==> config.mk <==
export PLATFORM = asap7
export DESIGN_NAME = dcache_tl_e_grantack_sched
export DESIGN_NICKNAME = d
export VERILOG_FILES = /design/src/rtl/dcache_tl_e_grantack_sched.sv
export SDC_FILE = /design/constraint.sdc
export NUM_CORES = 1
export LEC_CHECK = 0
export ABC_CLOCK_PERIOD_IN_PS = 690
export BUFFER_PORTS_ARGS = -buffer_cell BUFx2_ASAP7_75t_R
export CORE_UTILIZATION = 40
export CORNER = TC
export CTS_BUF_LIST = BUFx16f_ASAP7_75t_R
export CTS_CLUSTER_DIAMETER = 20
export DETAILED_ROUTE_END_ITERATION = 7
export PLACE_DENSITY = 0.61
export SYNTH_ARGS = -nofsm -noshare
export SYNTH_HDL_FRONTEND = slang
export SYNTH_SLANG_ARGS = --single-unit
==> constraint.sdc <==
# times in ps, capacitances in fF
create_clock -name clock -period 690 [get_ports clock]
set_input_delay 0 -clock clock [delete_from_list [all_inputs] [get_ports clock]]
set_output_delay 0 -clock clock [all_outputs]
set_load 1 [all_outputs]
==> src/rtl/dcache_tl_e_grantack_sched.sv <==
// rtl/dcache_tl_e_grantack_sched.sv - TileLink E-channel GrantAck scheduler for the hart 0 data cache
// Queues sink IDs from last Grant/GrantData beats and replays them on E in arrival order.
module dcache_tl_e_grantack_sched #(
  parameter int SINK_W  = 1,
  parameter int DEPTH   = 2,
  parameter int TIMEOUT = 1024
) (
  input  logic                     clock,
  input  logic                     reset,
  input  logic                     d_valid,
  input  logic                     d_ready,
  input  logic [2:0]               d_opcode,
  input  logic [SINK_W-1:0]        d_sink,
  input  logic                     d_last,
  output logic                     d_block,
  output logic                     e_valid,
  input  logic                     e_ready,
  output logic [SINK_W-1:0]        e_sink,
  output logic [$clog2(DEPTH):0]   pending_count,
  output logic                     idle,
  output logic                     timeout_err
);

  localparam int PW = $clog2(DEPTH);
  localparam int CW = PW + 1;
  localparam int TW = $clog2(TIMEOUT + 1);

  logic [SINK_W-1:0] mem_q [DEPTH];
  logic [SINK_W-1:0] mem_d [DEPTH];
  logic [PW-1:0]     wrptr_q, wrptr_d, rdptr_q, rdptr_d;
  logic [CW-1:0]     count_q, count_d;
  logic [TW-1:0]     tmo_q, tmo_d;
  logic              err_q, err_d;

  logic push, pop, full, wr_en;

  assign full  = (count_q == CW'(DEPTH));
  assign push  = d_valid & d_ready & d_last & ((d_opcode == 3'd4) | (d_opcode == 3'd5));
  assign pop   = e_valid & e_ready;
  // A full queue can still take a push when the head leaves in the same cycle.
  assign wr_en = push & (~full | pop);

  assign e_valid       = (count_q != '0);
  assign e_sink        = mem_q[rdptr_q];
  assign d_block       = full;
  assign pending_count = count_q;
  assign idle          = (count_q == '0);
  assign timeout_err   = err_q;

  always_comb begin
    mem_d   = mem_q;
    wrptr_d = wrptr_q;
    rdptr_d = rdptr_q;
    count_d = count_q;
    if (wr_en) begin
      mem_d[wrptr_q] = d_sink;
      wrptr_d        = wrptr_q + PW'(1);
    end
    if (pop) begin
      rdptr_d = rdptr_q + PW'(1);
    end
    if (wr_en && !pop) begin
      count_d = count_q + CW'(1);
    end else if (!wr_en && pop) begin
      count_d = count_q - CW'(1);
    end
  end

  always_comb begin
    tmo_d = tmo_q;
    if (!e_valid || pop) begin
      tmo_d = '0;
    end else if (tmo_q != TW'(TIMEOUT)) begin
      tmo_d = tmo_q + TW'(1);
    end
    err_d = err_q | (tmo_d == TW'(TIMEOUT));
  end

  always_ff @(posedge clock) begin
    if (reset) begin
      for (int i = 0; i < DEPTH; i++) begin
        mem_q[i] <= '0;
      end
      wrptr_q <= '0;
      rdptr_q <= '0;
      count_q <= '0;
      tmo_q   <= '0;
      err_q   <= 1'b0;
    end else begin
      mem_q   <= mem_d;
      wrptr_q <= wrptr_d;
      rdptr_q <= rdptr_d;
      count_q <= count_d;
      tmo_q   <= tmo_d;
      err_q   <= err_d;
    end
  end

  // Upstream ignored d_block: the GrantAck for this beat is lost.
  a_no_push_when_full: assert property (@(posedge clock) disable iff (reset)
    !(push && full && !pop));

endmodule

=== Yosys cells after proc, flatten, opt, wreduce, memory -nomap -nowiden ===
Cells that the tools add are included.

* Bits in registers: 18
* Output and inout bits: 7
* Input port bits: 10
* Word-level logic and storage cells: 51

* Equality and inequality tests: 5
* Reduce and logical (&&, ||, !) cells: 10
* Bitwise gates (word level): 11
* Add/subtract/negate cells: 5
* Muxes and demuxes: 10
* $lt $le $gt $ge: 3

{| class="wikitable"
|+ Operator list
! cell !! number
|-
| two-way mux 11 bit || 2
|-
| adder 11 x 1 -> 11 bit, second input constant || 1
|-
| equality test 11 bit, second input constant || 1
|-
| != test 11 bit, second input constant || 1
|-
| equality test 3 bit, second input constant || 2
|-
| bitwise AND 1 bit || 5
|-
| greater-or-equal comparator 2 bit, second input constant || 2
|-
| two-way mux 1 bit || 4
|-
| two-way mux 2 bit || 2
|-
| inverter 1 -> 2 bit || 2
|-
| nonzero test 2 bit || 2
|-
| logical AND 1 bit || 3
|-
| logical NOT 1 bit || 3
|-
| bitwise OR 1 bit || 3
|-
| adder 1 bit, second input constant || 2
|-
| adder 2 x 1 -> 2 bit, second input constant || 1
|-
| bitwise mux 2 bit || 1
|-
| equality test 2 bit, second input constant || 1
|-
| logical NOT 2 bit || 1
|-
| < comparator 2 x 1 -> 1 bit, second input constant || 1
|-
| subtractor 2 x 1 -> 2 bit, second input constant || 1
|-
| demux 1 bit (select 1 bit) || 1
|-
| logical OR 1 bit || 1
|-
| inverter 1 bit || 1
|}

=== Longest topological paths before layout ===
Gate-level depths: netlist (run 1).

* Depth after elaboration: 8
* Gate-level depth with buffers: 5
* Mapped depth without buffers: 4

=== Worst setup path after synthesis (run 1) ===
Ideal clock, no wire load.

* Kind: register to register
* Start point: reg tmo_q[0]
* End point: reg err_q (netlist: timeout_err)
* Library setup time: 6.8 ps
* Data arrival time: 242.1 ps
* Buffers on the path: 1
* Required time: 683.2 ps
* Path slack: 441.1 ps
* Cell stages (with the launch flop): 6
* Clock period less this slack: 248.9 ps
* Path through: DFFHQNx1 > OR5x1 > BUFx3 > OR4x1 > AND3x1 > AO222x2

* Longest elaborated chain between the ends: 5
* Elaborated cells between the ends (all ways): 6
* Those cells by class: add/sub (1); eq/ne (2); mux (2); bitwise (1)

{| class="wikitable"
|+ RTL lines
! element !! RTL line !! text
|-
| start: declaration || 32 || <nowiki>logic [TW-1:0] tmo_q, tmo_d;</nowiki>
|-
| start signal: assignment || 94 || <nowiki>tmo_q <= tmo_d;</nowiki>
|-
| adder 11 x 1 -> 11 bit / != test 11 bit (equally long branches) || 74, 73 ||
|-
| two-way mux 11 bit (*) || 73 || <nowiki>end else if (tmo_q != TW'(TIMEOUT)) begin</nowiki>
|-
| two-way mux 11 bit (*) || 71 || <nowiki>if (!e_valid || pop) begin</nowiki>
|-
| equality test 11 bit (*) || 76 || <nowiki>err_d = err_q | (tmo_d == TW'(TIMEOUT));</nowiki>
|-
| bitwise OR 1 bit (*) || 76 ||
|-
| end signal: assignment || 95 || <nowiki>err_q <= err_d;</nowiki>
|-
| end: declaration || 33 || <nowiki>logic err_q, err_d;</nowiki>
|}

Every way passes the cells marked *; elsewhere a longest branch is shown, timed or not.
A chain may end at the register's enable or synchronous reset.

=== Worst setup path after layout (run 1) ===
Ends and elaborated chain as after synthesis.

==> results of run 1 <==
Yosys cell counts (all sizes together):
cell type  instances  area (um2)
OR2                2       0.175
NAND2              6       0.525
XNOR2              1       0.160
OA22               1       0.146
INV               13       0.569
AOI211             4       0.700
BUF                5       0.379
OA21               4       0.408
NAND3              2       0.321
OR4                2       0.204
XOR2               2       0.321
AO21               2       0.175
OR5                2       0.233
DFFHQN            18        5.25
OAI21              3       0.350
AND2               6       0.525
AND3              13        1.14
AOI21              1       0.117
AND4               4       0.408
AO222              1       0.175
OR3                6       0.525
AND5               2       0.233
NOR2               2       0.175
tightest hold or removal path, delay by kind of cell:
| kind | cells | cell delay [ps] |
|---|---|---|
| compound gates | 2 | 35 |
| buf+inv | 1 | 22 |
metrics by stage:
| step | setup slack, ps | util |
|---|---|---|
| after floorplan | 441 | - |
| after global placement | 427 | 0.493 |
| after detailed placement | 427 | 0.493 |
| after CTS | 428 | 0.531 |
| after global routing | 420 | 0.531 |
| final | 426 | 0.531 |
timing repair:
item / 4_1_cts / 5_1_grt
resized for setup: 0 / 0
hold endpoints to repair: 2 / 0
hold buffers: 2 / 0
registers in the layout, indices dropped and copies added, names as in the netlist:
signal / count
timeout_err: 1
mem_q: 2
rdptr_q: 1
tmo_q: 11
wrptr_q: 1
pending_count: 2
layout by cell type (no fill, tap or decap):
master and count:
AND4x1 4, AO21x1 2, INVx1 13, OAI21x1 3, NAND3x1 2, AND3x1 13
AND2x2 6, DFFHQNx1 18, NAND2x1 6, OR5x1 2, BUFx2 17, XNOR2x2 1
BUFx16f 3, OR2x2 2, OA22x2 1, NOR2x1 2, XOR2x2 2, OR3x1 6
INVx2 1, OR4x1 2, AOI21x1 1, AOI211x1 4, AND5x1 2, AO222x2 1
OA21x2 4
cells by family (layout without fill, tap and decap cells):
group,count (synthesis),count (layout),share of synthesized area
compound gates,16,16,0.157
xor+xnor,3,3,0.0364
buf+inv,18,34,0.0717
flops,18,18,0.397
simple gates,47,47,0.338
power by group through the flow:
stage | combinational, mW | clock [mW] | sequential [mW]
3_5_place_dp | 0.00392 | 0 | 0.0328
3_3_place_gp | 0.00389 | 0 | 0.0328
5_1_grt | 0.00431 | 0.0452 | 0.0321
2_1_floorplan | 0.00276 | 0 | 0.0326
6_report | 0.00409 | 0.0435 | 0.0321
4_1_cts | 0.00411 | 0.0440 | 0.0321
final timing paths:
| kind | cells past startpoint | end | start |
|---|---|---|---|
| worst min register to register | 1 | mem_q[1] | mem_q[1] |
| worst min-delay path | 3 | rdptr_q | e_ready |
| worst max-delay path | 4 | timeout_err | tmo_q[0] |
| worst max register to register | 4 | timeout_err | tmo_q[0] |
metal layers:
layer,wire length (um),share of wire,vias to the layer above
M1,-,-,388
M3,96,0.45,25
M6,0,0,0
M4,15,0.070,10
M5,9,0.042,0
M7,0,0,-
M2,93,0.43,494
layout make-up:
type / instances / area, um2 / share of cell area
clock buffers: 3 / 0.962 / 0.0592
clock inverters: 1 / 0.0583 / 0.00359
inverters: 13 / 0.569 / 0.0350
multi-input cells: 66 / 7.01 / 0.431
flip-flops and latches: 18 / 5.25 / 0.323
well taps: 40 / 1.17 / 0.0717
repair buffers: 17 / 1.24 / 0.0762
==> summary.md, run 1 <==
| Metric | Value |
|---|---|
| Postcts setup bufs | `0` |
| Setup slack, reg-to-reg | `426 ps` |
| Delay-heaviest family, CP | `simple AND/OR/NAND/NOR gates` |
| Vias in the first global route | `890` |
| Yosys reg bits | `18` |
| Crit. End Element | `flip-flop` |
| DRT antenna net count | `0` |
| Critical path cell sequence | `OR5x1, OR4x1, AND3x1, AO222x2` |
| Sw Ratio | `0.194` |
| Post-Syn Area | `13.2 um2` |
| CP Max Fanout | `7` |
| Row cnt | `20` |
| Drt wl/cell | `1.36 um` |
| # setup viols final | `0` |
| Remaining DRCs | `0` |
| Worst-Margin Slew | `approximately 96 ps` |
| Post-DP Area | `around 15 um2` |
| FILL cells | `174` |
| Share of layout cells above drive strength 1 | `0.322` |
| Diode count | `0` |
| Final worst clock skew | `1.44 ps` |
| 1st-iter DRT viols | `34` |
| Die area | `60.0 um2` |
| Final worst path period need | `264 ps` |
| Nets@finish | `~130` |
| I/O pin total | `17` |
| Startpoint types | `flip-flop` |
| First-pass DRT Iterations | `3` |
| Comb power frac | `0.051` |
| Slew headroom | `0.701` |
| GRT Residual Overflow | `0` |
| M3 usage | `0.0836` |
| Die Ht | `7.75 um` |
| Tcrit/Tclk final | `0.383` |
| CTS Buffer Depth | `2` |
| Clock power frac | `0.546` |
| HPWL after DPL | `roughly 160 um` |
| Max-slew violations | `0` |
| Sw power | `0.0154 mW` |
| Post-Layout Inst Area | `16.3 um2` |
| Yosys cell types | `24` |
| Clk root buf | `BUFx16f` |
| Post-route insts no fill | `158` |
| Core Box Area | `30.6 um2` |
| Post-Syn Area per Cell | `between 0.1 and 0.15 um2` |
| Dpl cells | `152` |
| Die X | `roughly 7.7 um` |
| CP peak stage delay | `70 ps` |
| Total Routed Length | `around 220 um` |
| Crit path DAT | `~300 ps` |
| Worst Path Buf+Inv | `0` |
| Flop pwr share | `0.403` |
| H-tree levels | `1` |
| CP Class | `reg2reg` |
| First-pass GRT wire length | `370 um` |
| WP data required | `722 ps` |
| Pint | `about 0.064 mW` |
| RePlAce Congestion | `0.477` |
| Fmax | `3790 MHz` |
| Worst-path clk slew | `10 ps` |
| Pwr/cell area | `4900 nW/um2` |
| Cts bufs inserted | `3` |
| Most used routing layer | `M2` |
| Mapped Nets | `112` |
| Number of I/O port buffers | `15` |
| Seq/Total Area, Yosys | `0.397` |
| Total power | `0.0797 mW` |
| Vias per cell | `5.80` |
| RSZ-0062 raised after global routing | `no` |
| Clk sinks | `18` |
| VDD IR max | `3.39 mV` |
| M4 Use GR | `0.0322` |
| WHS | `roughly 8.7 ps` |
| Count of mapped cells out of synthesis | `102` |
| Gr usage total | `0.0494` |
| Hold Path Class | `in2reg` |
| Status | `complete, no violations` |
| Synth warn | `1` |
| Total of max-cap violations | `0` |
| Via count | `917` |
| Leakage power | `~15 nW` |
| Initial Utilization | `0.431` |
| Worst-Skew Late Latency | `~36 ps` |
| Setup TNS Final | `0 ps` |
| Slowest-stage cell, CP | `OR5x1` |
| Largest net degree at the start of global routing | `13` |
| M2 usage | `0.105` |
| Final hold violation count | `0` |
| Layout area overhead | `23.1%` |
| CTS tree | `built` |
Power figures use the tool's default switching activity.
==> inputs of run 2 (changes only) <==
Settings changed: ABC_AREA set to 1, ABC_CLOCK_PERIOD_IN_PS 690 to 210, PLACE_DENSITY 0.61 to 0.63.
Clock period 690 ps to 210 ps, I/O delays scaled along.
==> run 2 against run 1 <==
Sequential power rose to 3.2 times the previous value. Core utilization up 2.5 points. Wire length up 13%. Synthesized cell count up 20%. Clock-buffer cell count unchanged. Area after synthesis up 13%. Power rose to 3.2 times the previous value. Sequential share of layout area down 6.0 points. Via count up 13%. Fmax up 30%. Register-to-register slack worse by 420 ps. Non-clock buffer count up 16. Largest cell class unchanged.
==> summary.md, run 2 <==
| Metric | Value |
|---|---|
| Status | `complete, no violations (unchanged)` |
| Vias per cell | `5.11 (was 5.80)` |
| Yosys cell types | `24 (unchanged)` |
| Hold_sp | `d_sink (was e_ready)` |
| Max FFs per register | `11 (unchanged)` |
| Post-synth top area cell | `DFFHQNx1 (unchanged)` |
| Vias in the first global route | `1,020 (was 890)` |
| Max-slew violations | `0 (unchanged)` |
| Final worst clock skew | `1.55 ps (was 1.44 ps)` |
| Pint | `0.209 mW (was 0.0643 mW)` |
| HPWL after DPL | `202 um (was 159 um)` |
| First-pass GRT wire length | `404 um (was 370 um)` |
| Post-synth top area share | `0.352 (was 0.397)` |
| Clock power frac | `0.544 (was 0.546)` |
| Slew headroom | `0.811 (was 0.701)` |
| RSZ-0062 raised after global routing | `no (unchanged)` |
| Leakage power | `20.4 nW (was 14.7 nW)` |
| Comb power frac | `0.053 (was 0.051)` |
| # setup viols final | `0 (unchanged)` |
| CTS tree | `built (unchanged)` |
| Ys async rst share | `0 (unchanged)` |
| Yosys reg bits | `18 (unchanged)` |
| Core Box Area | `35.9 um2 (was 30.6 um2)` |
| Largest net degree at the start of global routing | `11 (was 13)` |
| Remaining DRCs | `0 (unchanged)` |
| Diode count | `0 (unchanged)` |
| VDD IR max | `4.85 mV (was 3.39 mV)` |
| Initial Utilization | `0.416 (was 0.431)` |
| Synth area leaders | `DFFHQNx1 (35%), NAND2x1 (11%), AOI21x1 (6.3%), AND3x1 (5.9%), INVx1 (5.9%) (was DFFHQNx1 (40%), AND3x1 (8.6%), AOI211x1 (5.3%), INVx1 (4.3%), AND2x2 (4.0%))` |
| Crit path DAT | `228 ps (was 296 ps)` |
| Layout area overhead | `33.9% (was 23.1%)` |
| Clk root buf | `BUFx16f (unchanged)` |
| 1st-iter DRT viols | `21 (was 34)` |
| Final hold violation count | `0 (unchanged)` |
| Count of mapped cells out of synthesis | `122 (was 102)` |
| Total Routed Length | `244 um (was 215 um)` |
| Worst r2r src | `tmo_q[1] (was tmo_q[0])` |
| Die area | `65.8 um2 (was 60.0 um2)` |
| WP data required | `234 ps (was 722 ps)` |
| Seq/Total Area, Yosys | `0.352 (was 0.397)` |
| Number of I/O port buffers | `15 (unchanged)` |
| Hold Path Class | `in2reg (unchanged)` |
| Commonest cells in the netlist | `INVx1 (20), NAND2x1 (19), DFFHQNx1 (18) (was DFFHQNx1 (18), AND3x1 (13), INVx1 (13))` |
| CP Class | `reg2reg (unchanged)` |
| Total of max-cap violations | `0 (unchanged)` |
| Via count | `1,037 (was 917)` |
| Sw Ratio | `0.189 (was 0.194)` |
| Drt wl/cell | `1.20 um (was 1.36 um)` |
| DRT antenna net count | `0 (unchanged)` |
| Most frequent cells in the layout | `INVx1 (19), NAND2x1 (18), DFFHQNx1 (17), BUFx3 (17), BUFx2 (16) (was DFFHQNx1 (18), BUFx2 (17), INVx1 (13), AND3x1 (13))` |
| Pwr/cell area | `12,900 nW/um2 (was 4900 nW/um2)` |
| Tcrit/Tclk final | `0.969 (was 0.383)` |
| Row cnt | `22 (was 20)` |
| CTS Buffer Depth | `2 (unchanged)` |
| Setup TNS Final | `0 ps (unchanged)` |
| Final worst path period need | `204 ps (was 264 ps)` |
| Main synth FF type | `DFFHQNx1 (unchanged)` |
| Clk sinks | `18 (unchanged)` |
| Flop pwr share | `0.403 (about the same)` |
| Post-route insts no fill | `203 (was 158)` |
| Startpoint types | `flip-flop (unchanged)` |
| CP Launch Point | `tmo_q[1] (was tmo_q[0])` |
| I/O pin total | `17 (unchanged)` |
| Post-Syn Area | `14.9 um2 (was 13.2 um2)` |
| Most flops, register | `tmo_q (unchanged)` |
| Most common cell after layout, fill and taps aside | `INVx1 (was DFFHQNx1)` |
| Fmax | `4910 MHz (was 3790 MHz)` |
| Count leader, synth | `INVx1 (was DFFHQNx1)` |
| CP Max Fanout | `3 (was 7)` |
| Dpl cells | `194 (was 152)` |
| First-pass DRT Iterations | `2 (was 3)` |
| Worst-path clk slew | `10 ps (about the same)` |
| Die X | `8.11 um (was 7.75 um)` |
| Mapped Nets | `132 (was 112)` |
| Post-Syn Area per Cell | `0.122 um2 (was 0.130 um2)` |
| Sw power | `0.0488 mW (was 0.0154 mW)` |
| Share of layout cells above drive strength 1 | `0.377 (was 0.322)` |
| Crit. End Element | `flip-flop (unchanged)` |
| Gr usage total | `0.0480 (was 0.0494)` |
| H-tree levels | `1 (unchanged)` |
| Synth warn | `1 (unchanged)` |
| Worst-Margin Slew | `60.4 ps (was 95.7 ps)` |
| Nets@finish | `170 (was 129)` |
| GRT Residual Overflow | `0 (unchanged)` |
| Worst-Skew Late Latency | `36 ps (about the same)` |
| RePlAce Congestion | `0.489 (was 0.477)` |
| Cts bufs inserted | `3 (unchanged)` |
| Die Ht | `8.11 um (was 7.75 um)` |
==> run 2: cell type report <==
type                    count  area [um2]
fillers                   184        15.9
clock buffers               3       0.962
flip-flops and latches     18        5.26
multi-input cells          81        8.60
repair buffers             33        2.65
clock inverters             1      0.0583
inverters                  23        1.17
well taps                  44        1.28
==> run 2: metal layers <==
metal  wire length (um)  track usage
M3                  110       0.0820
M5                   15       0.0275
M4                   11       0.0169
M2                  108        0.112
M7                    0            0
M6                    0            0
==> run 2: critical path, stage by stage (launching register included) <==
cell and delay, ps:
DFFHQNx1 54, BUFx3 26, OR3x1 37, OR3x1 36
NAND2x1 13, AND3x1 24
==> run 2: timing repair <==
action                                  CTS  global route
resized for setup                         0             3
endpoints found under the setup margin    0             9
setup buffers                             0             4
hold buffers                              1             0
endpoints found under the hold margin     1             0
==> run 2: worst paths after layout <==
path,slack (ps),cells after the start,end
max reg2reg,6,5,tmo_q[5]
min reg2reg,54,1,mem_q[0]
min,6,4,mem_q[0]
max,6,5,tmo_q[5]
==> run 2: cell families after synthesis <==
family / count (synthesis) / synth area share
AND/OR/NAND/NOR: 57 / 0.387
flip-flops: 18 / 0.352
AO/OA/AOI/OAI: 24 / 0.186
buffers and inverters: 23 / 0.0762
==> run 2: through the flow <==
stage / area (um2) / hold WS (ps) / utilization / worst slack (ps) / power, mW
2_1_floorplan: 14.9 / 7.73 / - / 0.892 / 0.113
3_3_place_gp: 18.5 / 26.9 / 0.514 / -1.07 / 0.119
3_5_place_dp: 18.5 / 27.8 / 0.514 / -3.13 / 0.119
4_1_cts: 19.6 / 5.64 / 0.544 / 2.27 / 0.259
5_1_grt: 20.0 / 7.04 / 0.556 / 0.977 / 0.263
6_report: 20.0 / 6.34 / 0.556 / 6.45 / 0.258
==> run 2: power by group through the flow <==
| stage | clock network [mW] | registers (mW) | logic [mW] |
|---|---|---|---|
| finish | 0.140 | 0.104 | 0.0137 |
| global route | 0.145 | 0.104 | 0.0143 |
| CTS | 0.142 | 0.104 | 0.0134 |
| detailed placement | 0 | 0.106 | 0.0130 |
| global placement | 0 | 0.106 | 0.0128 |
| floorplan | 0 | 0.106 | 0.00710 |
==> inputs of run 3 (changes only) <==
Settings changed: ABC_AREA 1 to not set, ABC_CLOCK_PERIOD_IN_PS 210 to 180, CTS_CLUSTER_SIZE set to 16, PLACE_DENSITY 0.63 to 0.64.
Clock period 210 ps to 180 ps, I/O delays scaled along.
==> run 3 against run 2 <==
The flow now finishes with violations (negative setup slack). Power increased by 18%. Die area decreased by 8.8%. Fmax decreased by 11%. Combinational power increased by 43%. Critical path depth decreased by 1. Via count increased by 0.48%. Critical path type unchanged.
==> summary.md, run 3 (synthesized netlist as in run 1, its figures left out) <==
| Metric | Value |
|---|---|
| Status | `finished with violations (was complete, no violations)` |
| Failing checks | `negative setup slack` |
| Layout area overhead | `46.1% (was 33.9%)` |
| Diode count | `0 (unchanged)` |
| Vias in the first global route | `1,042 (was 1,020)` |
| Fin worst setup slack | `-49.6 ps (was 6.45 ps)` |
| I/O pin total | `17 (unchanged)` |
| Leakage power | `21.9 nW (was 20.4 nW)` |
| Clk root buf | `BUFx16f (unchanged)` |
| Final hold violation count | `0 (unchanged)` |
| GRT Residual Overflow | `0 (unchanged)` |
| RePlAce Congestion | `0.467 (was 0.489)` |
| # setup viols final | `11 (was 0)` |
| VDD IR max | `12.9 mV (was 4.85 mV)` |
| Worst Path Buf+Inv | `0 (was 1)` |
| Cts bufs inserted | `3 (unchanged)` |
| Most common cell after layout, fill and taps aside | `BUFx3 (was INVx1)` |
| Gr usage total | `0.0534 (was 0.0480)` |
| CP peak stage delay | `60 ps (was 54 ps)` |
| Pre-CTS setup slack | `-56.8 ps (was -3.13 ps)` |
| CTS Buffer Depth | `2 (unchanged)` |
| Tcrit/Tclk final | `1.28 (was 0.969)` |
| Largest net degree at the start of global routing | `10 (was 11)` |
| Final worst clock skew | `1.53 ps (was 1.55 ps)` |
| WHS | `2.23 ps (was 6.34 ps)` |
| CP Launch Point | `tmo_q[4] (was tmo_q[1])` |
| Via count | `1,042 (was 1,037)` |
| Crit path DAT | `261 ps (was 228 ps)` |
| Most frequent cells in the layout | `BUFx3 (30), DFFHQNx1 (18), BUFx2 (15) (was INVx1 (19), NAND2x1 (18), DFFHQNx1 (17), BUFx3 (17), BUFx2 (16))` |
| H-tree levels | `1 (unchanged)` |
| Max-slew violations | `0 (unchanged)` |
| WP data required | `211 ps (was 234 ps)` |
| CP Class | `reg2reg (unchanged)` |
| Critical path cell sequence | `OR5x1, OR4x1, AND3x1, AO222x2 (was BUFx3, OR3x1, OR3x1, NAND2x1, AND3x1)` |
| Slowest-stage cell, CP | `OR5x1 (was DFFHQNx1)` |
| Nets@finish | `160 (was 170)` |
| Vias per cell | `5.54 (was 5.11)` |
| Total Routed Length | `238 um (was 244 um)` |
| 1st-iter DRT viols | `13 (was 21)` |
| Clk sinks | `18 (unchanged)` |
| Share of layout cells above drive strength 1 | `0.493 (was 0.377)` |
| Multi-input logic area | `7.14 um2 (was 8.60 um2)` |
| Post-layout util | `0.630 (was 0.556)` |
| Worst-path clk slew | `10 ps (about the same)` |
| Final worst path period need | `230 ps (was 204 ps)` |
| Die Ht | `7.75 um (was 8.11 um)` |
| Drt wl/cell | `1.27 um (was 1.20 um)` |
| HPWL after DPL | `180 um (was 202 um)` |
| Worst-Skew Late Latency | `36 ps (about the same)` |
| Delay-heaviest family, CP | `simple AND/OR/NAND/NOR gates (unchanged)` |
| CTS tree | `built (unchanged)` |
| Setup slack, reg-to-reg | `-50 ps (was 6 ps)` |
| Startpoint types | `flip-flop (unchanged)` |
| Post-route insts no fill | `188 (was 203)` |
| Remaining DRCs | `0 (unchanged)` |
| Die X | `7.75 um (was 8.11 um)` |
| Slew headroom | `0.789 (was 0.811)` |
| RSZ-0062 raised after global routing | `yes (was no)` |
| Dpl cells | `176 (was 194)` |
| Worst-Margin Slew | `67.5 ps (was 60.4 ps)` |
| Hold_sp | `reset (was d_sink)` |
| Initial Utilization | `0.431 (was 0.416)` |
| First-pass GRT wire length | `397 um (was 404 um)` |
| CP Max Fanout | `4 (was 3)` |
| Crit. End Element | `flip-flop (unchanged)` |
| First-pass DRT Iterations | `2 (unchanged)` |
| FILL cells | `163 (was 184)` |
| Most flops, register | `tmo_q (unchanged)` |
| Seq. cell area | `5.25 um2 (was 5.26 um2)` |
| Row cnt | `20 (was 22)` |
| Hold Path Class | `in2reg (unchanged)` |
| Fmax | `4360 MHz (was 4910 MHz)` |
| Die area | `60.0 um2 (was 65.8 um2)` |
| Pwr/cell area | `15,700 nW/um2 (was 12,900 nW/um2)` |
| Total of max-cap violations | `0 (unchanged)` |
| Number of I/O port buffers | `15 (unchanged)` |
| Worst r2r src | `tmo_q[4] (was tmo_q[1])` |
| Core Box Area | `30.6 um2 (was 35.9 um2)` |
| Max FFs per register | `11 (unchanged)` |
| DRT antenna net count | `0 (unchanged)` |
==> run 3: cell types whose count changed in the layout (fill, tap and decap cells not counted), moves of 4 or more <==
cell / previous run / this run
OAI21x1: 7 / 3
NAND2x1: 18 / 5
NOR2x1: 9 / 2
AOI21x1: 8 / 1
AOI211x1: 0 / 4
AND2x2: 1 / 5
INVx1: 19 / 10
BUFx3: 17 / 30
==> run 3: final cells by class <==
class | count | share of cell area
clock buffers | 3 | 0.0498
multi-input cells | 66 | 0.370
flip-flops and latches | 18 | 0.272
inverters | 13 | 0.0325
repair buffers | 48 | 0.215
well taps | 40 | 0.0604
==> run 3: worst min-delay path: stages <==
cell	delay [ps]
BUFx2	13
BUFx2	23
AOI211x1	13
==> run 3: power by group <==
part,leakage [nW],switching [mW],internal [mW]
clock network,1.53,0.0457,0.115
logic,16.4,0.00893,0.0107
registers,3.95,0.00124,0.122
total,21.9,0.0559,0.248
==> run 3: metrics by stage <==
step,setup TNS (ps),instance area (um2),power (mW)
finish,-305,19.3,0.303
global route,-360,19.3,0.311
CTS,-319,19.1,0.304
detailed placement,-357,17.3,0.144
global placement,-322,17.3,0.144
floorplan,-408,13.3,0.136
==> run 3: layer usage <==
metal	routed length, um	GRT usage	vias up
M7	0	0	-
M6	0	0	0
M5	13	0.0343	0
M4	11	0.0189	16
M3	116	0.102	30
M2	97	0.108	547
M1	-	-	449
==> run 3: what timing repair did <==
| item | in CTS | in global routing |
|---|---|---|
| setup endpoints to repair | 14 | 15 |
| hold buffers | 1 | 0 |
| setup buffers | 7 | 2 |
| pin swaps | 12 | 8 |
| hold endpoints to repair | 2 | 0 |
| gates resized for setup | 5 | 2 |
==> run 3: final timing paths <==
kind / to / cells past startpoint
max reg2reg: timeout_err / 4
min: mem_q[1] / 3
max: timeout_err / 4
min reg2reg: mem_q[0] / 1
